<file path="src/rtl/seq_divider_pkg.sv">
// Shared types and sizing helpers for the sequential restoring divider.
package div_pkg;

  typedef enum logic [1:0] {IDLE, RUN, FIX, ZERO} div_state_t;

  localparam int unsigned DEF_WIDTH = 64;

  // Counter width needed to count 0..width iterations
  function automatic int unsigned cnt_width(input int unsigned width);
    return $clog2(width + 1);
  endfunction

  localparam int unsigned CNT_W = $clog2(DEF_WIDTH + 1);

endpackage

</file>
<file path="src/rtl/seq_divider_if.sv">
// Start/done handshake bundle between the execute stage and the divider.
interface seq_divider_if #(parameter int unsigned WIDTH = 64);

  logic             start;
  logic             is_signed;
  logic [WIDTH-1:0] dividend;
  logic [WIDTH-1:0] divisor;
  logic             busy;
  logic             done;
  logic [WIDTH-1:0] quotient;
  logic [WIDTH-1:0] remainder;
  logic             div_by_zero;

  modport master (
    output start, is_signed, dividend, divisor,
    input  busy, done, quotient, remainder, div_by_zero
  );

  modport slave (
    input  start, is_signed, dividend, divisor,
    output busy, done, quotient, remainder, div_by_zero
  );

endinterface

</file>
<file path="src/rtl/seq_divider_step.sv">
// One restoring-division iteration: shift {rem,num} left, trial-subtract, emit a quotient bit.
module div_step #(
  parameter int unsigned WIDTH = 64
) (
  input  logic [WIDTH-1:0] rem_i,
  input  logic [WIDTH-1:0] num_i,
  input  logic [WIDTH-1:0] dvs_i,
  output logic [WIDTH-1:0] rem_c,
  output logic [WIDTH-1:0] num_c
);

  logic [WIDTH:0]   trial;
  logic [WIDTH-1:0] diff;
  logic             q_bit;

  // Trial is WIDTH+1 bits since the shifted remainder can exceed the divisor width
  always_comb begin
    trial = {rem_i, num_i[WIDTH-1]};
    q_bit = (trial >= {1'b0, dvs_i});
    diff  = WIDTH'(trial - {1'b0, dvs_i});
    rem_c = q_bit ? diff : trial[WIDTH-1:0];
    num_c = {num_i[WIDTH-2:0], q_bit};
  end

endmodule

</file>
<file path="src/rtl/seq_divider.sv">
// Multi-cycle restoring divider, one quotient bit per clock, start/done handshake.
// Signed (SDIV) support is compiled in with `define SEQ_DIVIDER_SIGNED_EN.
module seq_divider
  import div_pkg::*;
#(
  parameter int unsigned WIDTH = 64
) (
  input  logic          clk,
  input  logic          rst_n,
  seq_divider_if.slave  bus
);

  localparam int unsigned         CNT_BITS = cnt_width(WIDTH);
  localparam logic [CNT_BITS-1:0] LAST_IT  = CNT_BITS'(WIDTH - 1);

  div_state_t          state_q, state_d;
  logic [CNT_BITS-1:0] cnt_q, cnt_d;
  logic [WIDTH-1:0]    rem_q, rem_d;
  logic [WIDTH-1:0]    num_q, num_d;
  logic [WIDTH-1:0]    dvs_q, dvs_d;
  logic                busy_q, busy_d;
  logic                done_q, done_d;
  logic                dbz_q, dbz_d;
  logic [WIDTH-1:0]    quotient_q, quotient_d;
  logic [WIDTH-1:0]    remainder_q, remainder_d;
  logic [WIDTH-1:0]    step_rem_c, step_num_c;

`ifdef SEQ_DIVIDER_SIGNED_EN
  logic neg_quo_q, neg_quo_d;
  logic neg_rem_q, neg_rem_d;
  logic sd_c, sv_c;
`else
  logic unused_is_signed;
  assign unused_is_signed = bus.is_signed;
`endif

  div_step #(.WIDTH(WIDTH)) u_step (
    .rem_i (rem_q),
    .num_i (num_q),
    .dvs_i (dvs_q),
    .rem_c (step_rem_c),
    .num_c (step_num_c)
  );

  always_comb begin
    state_d     = state_q;
    cnt_d       = cnt_q;
    rem_d       = rem_q;
    num_d       = num_q;
    dvs_d       = dvs_q;
    busy_d      = busy_q;
    done_d      = 1'b0;
    dbz_d       = dbz_q;
    quotient_d  = quotient_q;
    remainder_d = remainder_q;
`ifdef SEQ_DIVIDER_SIGNED_EN
    neg_quo_d   = neg_quo_q;
    neg_rem_d   = neg_rem_q;
    sd_c        = bus.is_signed & bus.dividend[WIDTH-1];
    sv_c        = bus.is_signed & bus.divisor[WIDTH-1];
`endif

    case (state_q)
      IDLE: begin
        // busy is still high during the done cycle, which blocks a same-cycle start
        busy_d = 1'b0;
        if (bus.start && !busy_q) begin
          busy_d = 1'b1;
          cnt_d  = '0;
          rem_d  = '0;
          if (bus.divisor == '0) begin
            num_d   = bus.dividend;
            dvs_d   = '0;
            state_d = ZERO;
          end else begin
`ifdef SEQ_DIVIDER_SIGNED_EN
            num_d     = sd_c ? -bus.dividend : bus.dividend;
            dvs_d     = sv_c ? -bus.divisor  : bus.divisor;
            neg_quo_d = sd_c ^ sv_c;
            neg_rem_d = sd_c;
`else
            num_d     = bus.dividend;
            dvs_d     = bus.divisor;
`endif
            state_d = RUN;
          end
        end
      end
      RUN: begin
        rem_d = step_rem_c;
        num_d = step_num_c;
        cnt_d = cnt_q + CNT_BITS'(1);
        if (cnt_q == LAST_IT) state_d = FIX;
      end
      FIX: begin
`ifdef SEQ_DIVIDER_SIGNED_EN
        quotient_d  = neg_quo_q ? -num_q : num_q;
        remainder_d = neg_rem_q ? -rem_q : rem_q;
`else
        quotient_d  = num_q;
        remainder_d = rem_q;
`endif
        dbz_d   = 1'b0;
        done_d  = 1'b1;
        state_d = IDLE;
      end
      ZERO: begin
        quotient_d  = '0;
        remainder_d = num_q;
        dbz_d       = 1'b1;
        done_d      = 1'b1;
        state_d     = IDLE;
      end
      default: state_d = IDLE;
    endcase
  end

  always_ff @(posedge clk) begin
    if (!rst_n) begin
      state_q     <= IDLE;
      cnt_q       <= '0;
      rem_q       <= '0;
      num_q       <= '0;
      dvs_q       <= '0;
      busy_q      <= 1'b0;
      done_q      <= 1'b0;
      dbz_q       <= 1'b0;
      quotient_q  <= '0;
      remainder_q <= '0;
`ifdef SEQ_DIVIDER_SIGNED_EN
      neg_quo_q   <= 1'b0;
      neg_rem_q   <= 1'b0;
`endif
    end else begin
      state_q     <= state_d;
      cnt_q       <= cnt_d;
      rem_q       <= rem_d;
      num_q       <= num_d;
      dvs_q       <= dvs_d;
      busy_q      <= busy_d;
      done_q      <= done_d;
      dbz_q       <= dbz_d;
      quotient_q  <= quotient_d;
      remainder_q <= remainder_d;
`ifdef SEQ_DIVIDER_SIGNED_EN
      neg_quo_q   <= neg_quo_d;
      neg_rem_q   <= neg_rem_d;
`endif
    end
  end

  assign bus.busy        = busy_q;
  assign bus.done        = done_q;
  assign bus.div_by_zero = dbz_q;
  assign bus.quotient    = quotient_q;
  assign bus.remainder   = remainder_q;

endmodule

</file>
<file path="src/flat_wrapper.sv">
// flat-port wrapper written by rule: the top's interface ports become plain ports
module seq_divider_flat import div_pkg::*;
#(
  parameter int unsigned WIDTH = 64
)
  (clk, rst_n, bus_start, bus_is_signed, bus_dividend, bus_divisor, bus_busy, bus_done, bus_quotient, bus_remainder, bus_div_by_zero);
  seq_divider_if #(.WIDTH(WIDTH)) bus_i ();
  input  logic clk;
  input  logic rst_n;
  input wire logic [$bits(bus_i.start)-1:0] bus_start;
  input wire logic [$bits(bus_i.is_signed)-1:0] bus_is_signed;
  input wire logic [$bits(bus_i.dividend)-1:0] bus_dividend;
  input wire logic [$bits(bus_i.divisor)-1:0] bus_divisor;
  output wire logic [$bits(bus_i.busy)-1:0] bus_busy;
  output wire logic [$bits(bus_i.done)-1:0] bus_done;
  output wire logic [$bits(bus_i.quotient)-1:0] bus_quotient;
  output wire logic [$bits(bus_i.remainder)-1:0] bus_remainder;
  output wire logic [$bits(bus_i.div_by_zero)-1:0] bus_div_by_zero;
  assign bus_i.start = bus_start;
  assign bus_i.is_signed = bus_is_signed;
  assign bus_i.dividend = bus_dividend;
  assign bus_i.divisor = bus_divisor;
  assign bus_busy = bus_i.busy;
  assign bus_done = bus_i.done;
  assign bus_quotient = bus_i.quotient;
  assign bus_remainder = bus_i.remainder;
  assign bus_div_by_zero = bus_i.div_by_zero;
  seq_divider #(.WIDTH(WIDTH)) u_core (.clk(clk), .rst_n(rst_n), .bus(bus_i));
endmodule
</file>
<file path="config.mk">
export PLATFORM = asap7
export DESIGN_NAME = seq_divider_flat
export DESIGN_NICKNAME = d
export VERILOG_FILES = /design/src/rtl/seq_divider_pkg.sv /design/src/rtl/seq_divider_if.sv /design/src/rtl/seq_divider_step.sv /design/src/rtl/seq_divider.sv /design/src/flat_wrapper.sv
export SDC_FILE = /design/constraint.sdc
export NUM_CORES = 1
export LEC_CHECK = 0
export BUFFER_PORTS_ARGS = -buffer_cell BUFx2_ASAP7_75t_R
export CAP_MARGIN = 20
export CORE_MARGIN = 1.5
export CORE_UTILIZATION = 30
export CORNER = BC
export CTS_BUF_LIST = BUFx4_ASAP7_75t_R BUFx8_ASAP7_75t_R
export DETAILED_ROUTE_END_ITERATION = 8
export SLEW_MARGIN = 40
export SYNTH_ARGS = -nofsm -noshare
export SYNTH_HDL_FRONTEND = slang
export SYNTH_SLANG_ARGS = --single-unit
</file>
<file path="constraint.sdc">
# times in ps, capacitances in fF
create_clock -name clk -period 345 [get_ports clk]
set_input_delay 34.5 -clock clk [delete_from_list [all_inputs] [get_ports clk]]
set_output_delay 34.5 -clock clk [all_outputs]
set_load 0.5 [all_outputs]
</file>
==> results.md <==
* Status: finished clean
* Die area at 1202 sq um
* Finished Layout Cells at 3203
* Clock sink count at 332
* # diodes at 0
* Synth top area share at 0.3218
* Latest clock arrival within the worst-skew pair at 67 ps
* Starting density of the core at 0.3036
* Max IR drop VDD at 5.059 mV
* Total congestion overflow at 0
* Slew Limit Fails at 0
* CTS tree: done
* Sequential fraction of the synthesis area at 0.3218
* Die width at 34.67 microns
* Flop pwr share at 0.399
* Most used DFF post-synth: DFFHQNx1
* Min-delay worst type: in2reg
* Final WL at 8967 microns
* Height of the die at 34.67 microns
* Fraction of layout cells with a size suffix above 1 at 0.5000
* Area leader, netlist: DFFHQNx1
* Clock power share at 0.324
* Yosys reg bits at 332
* Setup CP Type: reg2reg
* Max-cap violations at 0
* Clock buffer depth at 3
* Core area at 991.1 sq um
* Pin count of the biggest net entering global routing at 117
* CTS Buf Count at 41
* Peak Freq at 3016 MHz
* Setup violators final at 0
* Gr usage total at 0.08645
* Internal Power at 3.006 mW
* Post-synthesis async set-or-reset flop share at 0
* Drt wl/cell at 2.800 microns
* Comb pwr share at 0.277
* Syn Area/Cell at 0.1254 sq um
* CTS HTree Levels at 2
* Worst Skew at 4.893 ps
* Syn Nets at 2533
* RSZ-0062 raised after global routing: no
* Row cnt at 116
* Ports at 263
* NetSw at 1.232 mW
* Vias in the first global route at 21230
* Root Buffer: BUFx8
* DP HPWL at 6807 microns
* Critical Path AT at 389 ps
* Mapped Cells at 2400
* Final net count at 3014
* GP Congestion at 0.5989
* DR pass1 iterations at 4
* Fin. Hold Viols at 0
* Inst Count DP at 2938
* Critical path required time at 402 ps
* Post-route minimum period at 331.6 ps
* CP Launch Type: register
* PwrDens at 11910 nW/um^2
* CP Max Fanout at 3
* Slew at the pin with the worst max-slew slack at 196.8 ps
* First-pass GRT wire length at 12910 microns
* Warnings, synthesis at 1
* Total number of vias at 24330
* Lkg Pwr at 256.5 nW
* Area growth syn-to-layout at 18.23%
* Post-route ant nets at 0
* Slew headroom at 0.3849
* Clk slew on worst S/H paths at 12 ps
* Synth unique cells at 48
* Filler cell count in the final layout at 4889
* Tcrit/Tclk final at 0.9612
* Sw Share at 0.2907
* Port bufs at 261
* Via density at 7.595
* # DRC at 0
* CP endpoint kind: register
* Synth area leaders: DFFHQNx1 32%, OA211x2 11%, NAND2x1 7.7%
* Setup TNS at 0 ps
* Cell Area, Synth at 300.9 sq um
* DRT iter0 DRCs at 579
==> per-layer routing <==
layer  routed length [microns]  share of wire  track usage  vias to the layer above
M1                           -              -            -                     9265
M3                        3986           0.44       0.1620                     1252
M2                        3834           0.43       0.2169                    13590
M5                         324          0.036      0.01937                        0
M7                           0              0            0                        -
M6                           0              0            0                        0
M4                         822          0.092      0.02443                      220
==> registers in the layout, summed over array words and instances (netlist names) <==
name	flops
u_core.bus.quotient	64
u_core.bus.remainder	64
u_core.dvs_q	64
u_core.num_q	64
u_core.rem_q	64
u_core.cnt_q	7
u_core.state_q	2
u_core.bus.busy	1
u_core.bus.div_by_zero	1
u_core.bus.done	1
==> power by group through the flow <==
stage	sequential (mW)	clock, mW	combinational, mW
6_report	1.69	1.37	1.17
5_1_grt	1.69	1.44	1.23
4_1_cts	1.69	1.39	1.17
3_5_place_dp	1.73	0	1.11
3_3_place_gp	1.73	0	1.11
2_1_floorplan	1.72	0	0.895
==> cell usage after synthesis (2+ instances only) <==
cell,number
OA31x2,3
OA21x2,46
NOR3x1,2
AND4x1,23
AO22x1,9
AO221x1,23
XNOR2x2,92
BUFx6f,8
NAND3x1,13
OAI21x1,7
OA222x2,2
AOI211x1,63
AO31x2,2
OR5x1,8
INVx1,290
MAJx2,43
AOI21x1,16
AND2x4,6
BUFx3,9
OA211x2,295
AND3x1,67
AO32x1,71
AND4x2,3
NAND2x1,266
NOR2x1,14
BUFx2,142
BUFx4f,3
DFFHQNx1,332
OR4x1,15
XOR2x2,24
XNOR2x1,35
AO21x1,188
AND2x2,205
OR3x1,15
AO21x2,11
AND5x1,2
AO211x2,3
OR2x2,34
==> critical path, stage by stage, from the launching register on <==
cell and delay [ps]:
DFFHQNx1 39, INVx1 11, AND2x2 18, FAx1 19, MAJx2 26, MAJx2 21, AO221x1 26, AO32x1 32
OA211x2 27, OR3x1 29, XNOR2x2 25, NOR2x1 7, XNOR2x2 22, AO32x1 17
==> cells by family after synthesis <==
group	share of synthesized area
AO/OA/AOI/OAI	0.2865
AND/OR/NAND/NOR	0.2057
buffers and inverters	0.08442
flip-flops	0.3218
XOR/XNOR	0.08219
adder cells (fa/ha/maj)	0.01943
==> per-stage QoR <==
step	power, mW	area (sq um)	setup slack, ps	util	hold WS (ps)
3_5_place_dp	2.845	329.6	13.02	0.3326	41.90
2_1_floorplan	2.619	300.9	19.93	-	40.96
4_1_cts	4.247	354.8	16.33	0.3580	0.4113
6_report	4.238	355.7	13.39	0.3589	6.263
3_3_place_gp	2.845	329.6	13.38	0.3326	41.88
5_1_grt	4.361	355.7	5.665	0.3589	1.608
==> final timing paths <==
| kind | startpoint | to | slack (ps) | depth (start not counted) |
|---|---|---|---|---|
| setup / recovery | u_core.dvs_q[0] | u_core.rem_q[54] | 13 | 13 |
| hold / removal | bus_divisor[30] | u_core.dvs_q[30] | 6 | 3 |
| setup reg to reg | u_core.dvs_q[0] | u_core.rem_q[54] | 13 | 13 |
| hold reg to reg | u_core.num_q[35] | u_core.num_q[36] | 40 | 1 |
==> final cells by class <==
class                      count  area [sq um]  share of cell area
timing repair buffer         600         47.24              0.1328
clock inverter                 6        0.4082            0.001148
tap                          291         8.486             0.02385
multi-input combinational   1615         179.0              0.5031
sequential                   332         96.87              0.2723
clock buffer                  68         11.02             0.03098
inverter                     291         12.76             0.03586
==> timing repair <==
action                    CTS  global route
hold endpoints to repair  127             0
setup buffers               0             0
hold buffers              188             0
resized for setup           0             0
==> placed cells by master, fill, tap and decap left out, types with 24 or more instances in the layout <==
master    netlist  final
BUFx2         142    448
DFFHQNx1      332    330
OA211x2       295    295
INVx1         290    289
NAND2x1       266    264
AND2x2        205    204
AO21x1        188    188
BUFx3           9    139
XNOR2x2        92     92
AO32x1         71     71
AND3x1         67     66
AOI211x1       63     63
BUFx8           0     56
OA21x2         46     46
MAJx2          43     43
XNOR2x1        35     35
OR2x2          34     34
XOR2x2         24     24
(Power assumes the default switching activity.)
